==> src/rtl/cpu_types_pkg.sv <==
// Shared CPU-side types: RAM handshake states, data words and the
// RAM arbiter's grant states.
package cpu_types_pkg;

  typedef logic [31:0] word_t;

  typedef enum logic [1:0] {FREE, BUSY, ACCESS, ERROR} ramstate_t;

  typedef enum logic [1:0] {IDLE, DATA, INSTR} arb_state_t;

endpackage

==> src/rtl/ram_arbiter.sv <==
// Single-port RAM arbiter: bus-controller data port vs two icache fetch ports.
// One grant at a time, held until ACCESS; data bursts are capped while a fetch waits.
module ram_arbiter
  import cpu_types_pkg::*;
#(
  parameter int DATA_BURST = 2
) (
  input  logic         CLK,
  input  logic         RST,
  input  logic         dREN,
  input  logic         dWEN,
  input  word_t        daddr,
  input  word_t        dstore,
  output word_t        dload,
  output logic         dwait,
  input  logic [1:0]   iREN,
  input  word_t [1:0]  iaddr,
  output word_t [1:0]  iload,
  output logic [1:0]   iwait,
  output logic         ramREN,
  output logic         ramWEN,
  output word_t        ramaddr,
  output word_t        ramstore,
  input  word_t        ramload,
  input  ramstate_t    ramstate,
  output logic         ram_err
);

  localparam int SW = $clog2(DATA_BURST + 1);
  localparam logic [SW-1:0] BURST = SW'(DATA_BURST);

  arb_state_t    state;
  logic          gcore;
  logic          rr_last;
  logic [SW-1:0] streak;
  logic          d_req;
  logic          ack;

  assign d_req = dREN | dWEN;
  assign ack   = (ramstate == ACCESS);

  // Tie goes to the core that was not served last.
  function automatic logic pick_core(input logic [1:0] req, input logic last);
    if (req == 2'b11) return ~last;
    return req[1];
  endfunction

  always_ff @(posedge CLK or posedge RST) begin
    if (RST) begin
      state   <= IDLE;
      gcore   <= 1'b0;
      rr_last <= 1'b1;
      streak  <= '0;
      ram_err <= 1'b0;
    end else begin
      if (state != IDLE && ramstate == ERROR) ram_err <= 1'b1;
      case (state)
        IDLE: begin
          if (d_req && (streak < BURST || iREN == 2'b00)) begin
            state <= DATA;
            // Saturate so an idle fetch side cannot wrap the count.
            if (streak != BURST) streak <= streak + 1'b1;
          end else if (|iREN) begin
            state  <= INSTR;
            streak <= '0;
            gcore  <= pick_core(iREN, rr_last);
          end
        end
        DATA: begin
          if (ack || !d_req) state <= IDLE;
        end
        INSTR: begin
          if (ack) begin
            state   <= IDLE;
            rr_last <= gcore;
          end else if (!iREN[gcore]) begin
            state <= IDLE;
          end
        end
        default: state <= IDLE;
      endcase
    end
  end

  always_comb begin
    ramREN   = 1'b0;
    ramWEN   = 1'b0;
    ramaddr  = '0;
    ramstore = '0;
    dload    = '0;
    dwait    = 1'b1;
    iload    = '0;
    iwait    = 2'b11;
    case (state)
      DATA: begin
        ramaddr  = daddr;
        ramstore = dstore;
        ramWEN   = dWEN;
        ramREN   = ~dWEN;
        if (ack) begin
          dwait = 1'b0;
          dload = ramload;
        end
      end
      INSTR: begin
        ramREN  = 1'b1;
        ramaddr = iaddr[gcore];
        if (ack) begin
          iwait[gcore] = 1'b0;
          iload[gcore] = ramload;
        end
      end
      default: ;
    endcase
  end

endmodule

==> config.mk <==
export PLATFORM = asap7
export DESIGN_NAME = ram_arbiter
export DESIGN_NICKNAME = d
export VERILOG_FILES = /design/src/rtl/cpu_types_pkg.sv /design/src/rtl/ram_arbiter.sv
export SDC_FILE = /design/constraint.sdc
export NUM_CORES = 1
export LEC_CHECK = 0
export BUFFER_PORTS_ARGS = -buffer_cell BUFx2_ASAP7_75t_R
export CAP_MARGIN = 0
export CORE_MARGIN = 1.2
export CORE_UTILIZATION = 30
export CORNER = BC
export CTS_BUF_LIST = BUFx8_ASAP7_75t_R
export DETAILED_ROUTE_END_ITERATION = 12
export HOLD_SLACK_MARGIN = 2.0
export PLACE_DENSITY = 0.78
export SYNTH_ARGS = -nofsm -noshare
export SYNTH_HDL_FRONTEND = slang
export SYNTH_SLANG_ARGS = --single-unit
export TNS_END_PERCENT = 5
==> constraint.sdc <==
# times in ps, capacitances in fF
create_clock -name CLK -period 160 [get_ports CLK]
set_input_delay 16 -clock CLK [delete_from_list [all_inputs] [get_ports CLK]]
set_output_delay 16 -clock CLK [all_outputs]
set_load 10 [all_outputs]
==> flow_summary.ini, run 1 <==
[timing]
max_clock_freq_mhz = 4850
worst_pin_slew_ps = 46.2
setup_slack_ps = -46.4
slew_violations = 0
finalSetupViolCount = 170
whs_ps = 4.75
finalHoldViolations = 0
final.min_clock_period_ps = 206
max-slew-margin-rel_pct = 85.6
grt_setup_unrepaired = true
finClkSkew_ps = 0.985
min_period_over_period_pct = 129

[worst_setup_path]
path_depth = 5
critPathKind = reg -> out
cpMaxStageDelayCell = DFFASRHQNx1
crit_buf_inv = 3
crit_fanout = 12
cp_common_cell = BUFx6f
startpoint_type = flop
required_ps = 144
crit_family = buffers and inverters
endpoint_kind = primary output
cpPeakStageDelay_ps = 52
crit_arrival_ps = 190
path_cells = BUFx3 -> AND5x2 -> BUFx6f -> AND2x2 -> BUFx6f
r2r_cells = 5

[clocking]
cts_buffers = 3
path_clk_slew_ps = 8
cts_buffer_depth = 2
cts_tree = done
h-tree-depth = 1
cts_sinks = 7
clockRootBuffer = BUFx8
clkLatencyLatePin_ps = 32
postCtsSetupBuffers = 0

[logic_synthesis]
synth_cell_types = 27
yosysTopAreaCell = AND2x2
postSynthAreaPerCell_um2 = 0.101
synth_comb_area_leader = simple AND/OR/NAND/NOR gates
yosysMostFrequentCell = AND2x2
synthesis.instances = 310
seq_area_frac_synth_pct = 8.48
synthAdderAreaFrac_pct = 0
synth-compound-area-share_pct = 28.0
synthFlopType = DFFASRHQNx1
yosysWarningCount = 1
synth_top_area_share_pct = 34.7
synth-xor-area-share_pct = 0
synth_area_leaders = AND2x2 35%, AO22x1 13%, AO21x1 11%
yosys-top-cells-count = 124 x AND2x2, 39 x AO21x1, 34 x AND3x1
synth_area_um2 = 31.3
synthSimpleGateAreaFrac_pct = 53.2
ys_ff_latch = 7
synthArstFlopShare_pct = 100

[finish]
antenna_cells = 0
final_area_um2 = 78.0
drive_above_1_share_pct = 83.1
area_growth_pct = 149
final_util_pct = 76.9
nNetsFinal = 825
stdcell_count = 730

[route]
drt_iter0_markers = 59
post_drt_via_cell_ratio = 6.51
num_vias = 4750
drt_wl_total_mm = 1.88
dr.pass1.iters = 2
route.detailed.drc = 0
wl_per_cell_um = 2.58
drt.antenna.violating_nets = 0

[placement]
placed_area_um2 = 60.8
dpl.hpwl_mm = 1.35
io_buffers = 333
placedCellCount = 722
gp_congestion = 0.568

[pwr]
clkPwrFrac_pct = 3.2
p_per_area_mw_per_mm2 = 47600
p_leak_uw = 0.0720
combPwrFrac_pct = 93.1
finalPower_uw = 3710
swShare_pct = 54.8
internal_power_uw = 1680
power.switching_uw = 2030
ir_drop_v = 0.0276
seq_power_share_pct = 3.7

[floorplan]
die_area_um2 = 159
die_w_um = 12.6
coreArea_um2 = 101
rows = 37
die_height_um = 12.6
pin_count = 334
initial_core_util_pct = 30.9

[outcome]
status = finished, violations left
violations = negative setup slack

[global_route]
grt_max_degree = 38
grtUsageTotal_pct = 13.6
overflow = 0
grt_pass1_vias = 4830
grt_pass1_wl_mm = 2.76

[hold_path]
hp-class = in -> async

[job]
max-cap-violations = 0
[kinds of logic (layout without fill, tap and decap cells)]
kind of cell	Yosys count	after routing
and+or+nand+nor	179	179
AOI/OAI and AO/OA	80	80
buffers and inverters	43	383
DFF	7	7
other	1	7
[state kept, by name, indices dropped and copies added (netlist names)]
name and count:
state 2, streak 2, gcore 1, ram_err 1
rr_last 1
[per-stage QoR]
step	setup TNS, ps	setup slack (ps)
after floorplan	-542	-7.35
after global placement	-1821	-16.3
after detailed placement	-2112	-18.8
after CTS	-5966	-44.1
after global routing	-6829	-50.1
final	-6137	-46.4
[worst register-to-register path, stage delays in order, from the launching register on]
cell and delay (ps):
DFFASRHQNx1 44, BUFx3 20, BUFx10 21, NAND2x1 34, AO221x1 20, OA22x2 17
[final timing paths]
check	startpoint	end	slack [ps]
min in group CLK	iREN[0]	gcore	7
min	RST	ram_err	5
max	gcore	iload[6]	-46
max in group asynchronous	RST	rr_last	129
max reg2reg	state[1]	gcore	-8
min reg2reg	rr_last	rr_last	41
[placed cells by master, fill, tap and decap left out, drive strengths merged]
cell type / netlist / final
BUF: 29 / 368
AND2: 133 / 133
AO21: 39 / 39
AND3: 34 / 34
AO22: 32 / 32
INV: 14 / 15
DFFASRHQN: 7 / 7
TIEHI: 1 / 7
OA211: 3 / 3
NOR2: 2 / 2
OA21: 2 / 2
NAND2: 2 / 2
AND5: 2 / 2
OR3: 2 / 2
AND4: 2 / 2
OR4: 1 / 1
AOI21: 1 / 1
OR2: 1 / 1
AO221: 1 / 1
OA22: 1 / 1
AOI211: 1 / 1
[final cells by class]
cell class | instances | area [um2]
inverter | 14 | 0.729
tap | 74 | 2.16
clock inverter | 1 | 0.0583
sequential | 7 | 2.65
clock buffer | 3 | 0.525
tie | 7 | 0.306
multi-input combinational | 259 | 27.7
timing repair buffer | 365 | 43.8
fill | 446 | 23.5
[power by group through the flow]
stage / Combinational, uW / Sequential [uW] / Clock [uW]
3_5_place_dp: 2910 / 137 / 0
2_1_floorplan: 2230 / 140 / 0
3_3_place_gp: 2890 / 136 / 0
6_report: 3460 / 137 / 117
4_1_cts: 3400 / 138 / 119
5_1_grt: 3530 / 139 / 121
[routing by layer]
layer	global-route usage, %	vias to the layer above	routed length, um	part of all wire, %
M5	7.56	2	191	10
M2	23.1	2293	528	28
M1	-	1737	-	-
M4	8.18	202	283	15
M6	0	2	0	0
M3	27.9	514	877	47
M7	0	-	1	0.053
[repair_timing]
item,in CTS,in global routing
hold buffers,1,0
resized for setup,504,21
endpoints found under the setup margin,170,170
gates cloned,3,0
pin swaps,18,16
hold endpoints to repair,7,0
Power figures use the tool's default switching activity.
==> inputs of run 2 (changes only) <==
--- a/config.mk
+++ b/config.mk
@@ -10,7 +10,6 @@
 export CORE_MARGIN = 1.2
 export CORE_UTILIZATION = 30
 export CORNER = BC
-export CTS_BUF_LIST = BUFx8_ASAP7_75t_R
 export DETAILED_ROUTE_END_ITERATION = 12
 export HOLD_SLACK_MARGIN = 2.0
 export PLACE_DENSITY = 0.78
==> flow_summary.ini, run 2 (synthesis gave the netlist of run 1 again) <==
[finish]
multi_input_comb_area_um2 = 27.9
area_growth_pct = 154
layout_commonest_cell = BUFx2
final-seq-area_um2 = 2.65
stdcell_count = 730
fill_cells = 426
reg.largest.list = state x2, streak x2
antenna_cells = 0
final_cell_mix = 172 x BUFx2, 145 x BUFx6f, 88 x AND2x2, 45 x AND2x4, 42 x BUFx12f
drive_above_1_share_pct = 83.1
nNetsFinal = 825

[outcome]
status = finished, violations left
violations = negative setup slack

[pwr]
clkPwrFrac_pct = 2.5
swShare_pct = 53.3
power.switching_uw = 2060
internal_power_uw = 1810
p_leak_uw = 0.0745
combPwrFrac_pct = 94.0
seq_power_share_pct = 3.6
ir_drop_v = 0.0267
p_per_area_mw_per_mm2 = 48600

[route]
drt_iter0_markers = 53
drt.antenna.violating_nets = 0
drt_wl_total_mm = 1.90
wl_m2_um = 536
num_vias = 4736
dr.max_layer_used = M7
m3WireLength_um = 891
post_drt_via_cell_ratio = 6.49
dr.pass1.iters = 4
route.detailed.drc = 0
dr_wl_m4_um = 275
wl_per_cell_um = 2.61

[global_route]
grt_pass1_wl_mm = 2.71
grt_max_degree = 38
grtUsageTotal_pct = 13.2
grt_pass1_vias = 4731
overflow = 0

[worst_setup_path]
critPathKind = reg -> out
endpoint_kind = primary output
required_ps = 144
crit_fanout = 12
r2r_cells = 6
r2r_end = streak[0]
crit_arrival_ps = 192
cpPeakStageDelay_ps = 56
cp_common_cell = BUFx6f
rrSetupSlack_ps = -10
regToRegStartpoint = state[1]
path_cells = BUFx3 -> AND5x2 -> BUFx6f -> AND2x2 -> BUFx6f
cpMaxStageDelayCell = DFFASRHQNx1
startpoint_type = flop

[timing]
min_period_over_period_pct = 130
slew_violations = 0
whs_ps = 7.16
setup_slack_ps = -48.1
final.min_clock_period_ps = 208
max_clock_freq_mhz = 4800
finClkSkew_ps = 2.39
finalSetupViolCount = 170
worst_pin_slew_ps = 47.3
grt_setup_unrepaired = true
fin_tns_setup_ps = -6345
finalHoldViolations = 0
max-slew-margin-rel_pct = 85.2

[floorplan]
initial_core_util_pct = 30.9
die_height_um = 12.6
coreArea_um2 = 101
pin_count = 334
rows = 37
die_w_um = 12.6
die_area_um2 = 159

[placement]
gp_congestion = 0.568
io_buffers = 333
dpl.hpwl_mm = 1.35
place_ws_ps = -18.8
placedCellCount = 722

[clocking]
clkLatencyLatePin_ps = 29
cts_buffers = 3
clockRootBuffer = BUFx2
path_clk_slew_ps = 13
h-tree-depth = 1
cts_buffer_depth = 2
cts_tree = done
cts_sinks = 7

[job]
max-cap-violations = 0

[hold_path]
hp-class = in -> async
==> run 2: layout make-up <==
type	instances	share of cell area [%]
clock buffers	4	0.568
inverters	14	0.917
multi-input cells	259	35.1
flip-flops and latches	7	3.34
well taps	74	2.71
tie cells	7	0.385
repair buffers	365	57.0
==> run 2: critical path, delay by kind of cell (launching register included) <==
kind	cells	cell delay [ps]
DFF	1	56
and+or+nand+nor	2	48
buffers and inverters	3	54
==> run 2: power by group through the flow <==
stage | clock, uW | combinational (uW) | sequential (uW)
2_1_floorplan | 0 | 2230 | 140
3_3_place_gp | 0 | 2890 | 136
3_5_place_dp | 0 | 2910 | 137
4_1_cts | 94.6 | 3460 | 137
5_1_grt | 96.8 | 3700 | 141
6_report | 94.8 | 3630 | 138
==> run 2: worst max-delay path by stage <==
stage	startpoint	endpoint	slack [ps]	cells after the start
after floorplan	gcore	iload[47]	-7	4
after CTS	gcore	ramaddr[17]	-45	5
final	gcore	iload[12]	-48	5
after global routing	gcore	iload[12]	-52	5
after detailed placement	gcore	iload[12]	-19	5
after global placement	gcore	iload[18]	-16	5
==> run 2: timing repair <==
action,CTS,global route
gates cloned,2,0
endpoints found under the hold margin,7,0
setup endpoints to repair,170,168
setup buffers,0,1
hold buffers,1,0
pin swaps,37,15
resized for setup,525,45
==> run 2: through the flow <==
step	power, uW	utilization [%]	cell area, um2
floorplan	2370	-	33.9
global placement	3030	59.9	60.8
detailed placement	3050	59.9	60.8
CTS	3690	76.4	77.4
global route	3940	78.4	79.5
finish	3870	78.4	79.5
==> run 2: layer usage <==
metal / GRT usage, % / up-vias
M7: 0 / -
M6: 0 / 2
M5: 7.94 / 2
M4: 8.15 / 197
M3: 26.4 / 511
M2: 22.6 / 2287
M1: - / 1737
==> inputs of run 3 (changes only) <==
==> constraint.sdc (replaced) <==
# times in ps, capacitances in fF
create_clock -name CLK -period 160 [get_ports CLK]
set_input_delay 40 -clock CLK [delete_from_list [all_inputs] [get_ports CLK]]
set_output_delay 40 -clock CLK [all_outputs]
set_load 10 [all_outputs]
==> flow_summary.ini, run 3 (synthesis gave the netlist of run 1 again) <==
[outcome]
status = finished, violations left
violations = negative setup slack

[route]
route.detailed.drc = 0
post_drt_via_cell_ratio = 6.52
drt_wl_total_mm = 1.91
num_vias = 4768
wl_per_cell_um = 2.62
drt_iter0_markers = 74
drt.antenna.violating_nets = 0
dr.pass1.iters = 4

[worst_setup_path]
crit_fanout = 8
r2r_cells = 5
crit_arrival_ps = 192
endpoint_kind = primary output
required_ps = 120
critPathKind = reg -> out
startpoint_type = flop

[finish]
drive_above_1_share_pct = 83.6
final_cell_mix = 205 x BUFx2, 95 x BUFx6f, 80 x AND2x2, 53 x AND2x4, 42 x BUFx12f
nNetsFinal = 826
multi_input_comb_area_um2 = 28.5
fill_cells = 408
final_util_pct = 75.6
final-seq-area_um2 = 2.65
layout_commonest_cell = BUFx2
area_growth_pct = 145
antenna_cells = 0
reg.largest.list = state x2, streak x2

[timing]
finalSetupViolCount = 165
worst_pin_slew_ps = 58.9
final.min_clock_period_ps = 232
max_clock_freq_mhz = 4320
finalHoldViolations = 0
setup_slack_ps = -71.5
min_period_over_period_pct = 145
max-slew-margin-rel_pct = 81.6
grt_setup_unrepaired = true
slew_violations = 0
finClkSkew_ps = 2.07

[pwr]
p_leak_uw = 0.0705
ir_drop_v = 0.0270
finalPower_uw = 3640
p_per_area_mw_per_mm2 = 47500

[clocking]
clockRootBuffer = BUFx2
cts_tree = done
clkLatencyLatePin_ps = 28
cts_buffer_depth = 2
cts_buffers = 3
path_clk_slew_ps = 13
cts_sinks = 7
h-tree-depth = 1
cts_hold_buffers = 0

[floorplan]
die_area_um2 = 159
coreArea_um2 = 101
initial_core_util_pct = 30.9
rows = 37
pin_count = 334
die_w_um = 12.6
die_height_um = 12.6

[global_route]
grtUsageTotal_pct = 12.9
grt_pass1_vias = 4623
grt_pass1_wl_mm = 2.64
overflow = 0
grt_max_degree = 38

[placement]
io_buffers = 333
gp_congestion = 0.550
dpl.hpwl_mm = 1.32

[job]
max-cap-violations = 0

[hold_path]
hp-class = in -> async
==> run 3: cell count changes in the layout (fill, tap and decap cells not counted), sizes merged <==
cell	change
BUF	+1
==> run 3: final cells by class <==
class                      instances  area share, %
multi-input combinational        259           37.1
timing repair buffer             366           54.9
inverter                          14          0.931
sequential                         7           3.46
tap                               74           2.81
clock buffer                       4          0.380
tie                                7          0.399
==> run 3: through the flow <==
| stage | TNS [ps] | setup slack, ps | hold slack [ps] | cell area (um2) | std cells |
|---|---|---|---|---|---|
| 2_1_floorplan | -4264 | -31.4 | 37.4 | 33.9 | 316 |
| 3_3_place_gp | -6376 | -46.0 | 40.6 | 60.3 | 718 |
| 3_5_place_dp | -6520 | -46.6 | 41.5 | 60.3 | 718 |
| 4_1_cts | -10033 | -66.5 | 20.7 | 72.2 | 723 |
| 5_1_grt | -11445 | -76.5 | 19.9 | 76.7 | 731 |
| 6_report | -10466 | -71.5 | 20.4 | 76.7 | 731 |
==> run 3: final timing paths <==
kind                               to  slack [ps]  startpoint
hold / removal              streak[0]          20         RST
setup reg to reg             state[0]           3    state[0]
min in group CLK                gcore          34     iREN[0]
max in group asynchronous     rr_last         113         RST
hold reg to reg               rr_last          42     rr_last
setup / recovery           ramaddr[7]         -72       gcore
==> run 3: power by group <==
part,switching (uW),internal (uW)
Sequential,27.4,108
Combinational,1980,1470
Clock,26.3,33.0
Total,2040,1610
==> run 3: repair_timing <==
| action | 4_1_cts | 5_1_grt |
|---|---|---|
| pin swaps | 5 | 23 |
| gates resized for setup | 353 | 104 |
| cloned | 1 | 5 |
| endpoints found under the setup margin | 170 | 169 |
| setup buffers | 0 | 3 |
==> run 3: layer usage <==
layer	up-vias	wire [um]	global-route usage, %
M7	-	0	0
M6	0	0	0
M5	2	187	7.13
M4	195	288	8.08
M3	513	895	26.1
M2	2319	541	22.0
M1	1739	-	-
==> run 3: worst max-delay path: stages, from the launching register on <==
cell         delay, ps
DFFASRHQNx1         51
BUFx3               23
BUFx6f              18
AND2x4              15
AO21x1              17
AO22x2              21
BUFx6f              16
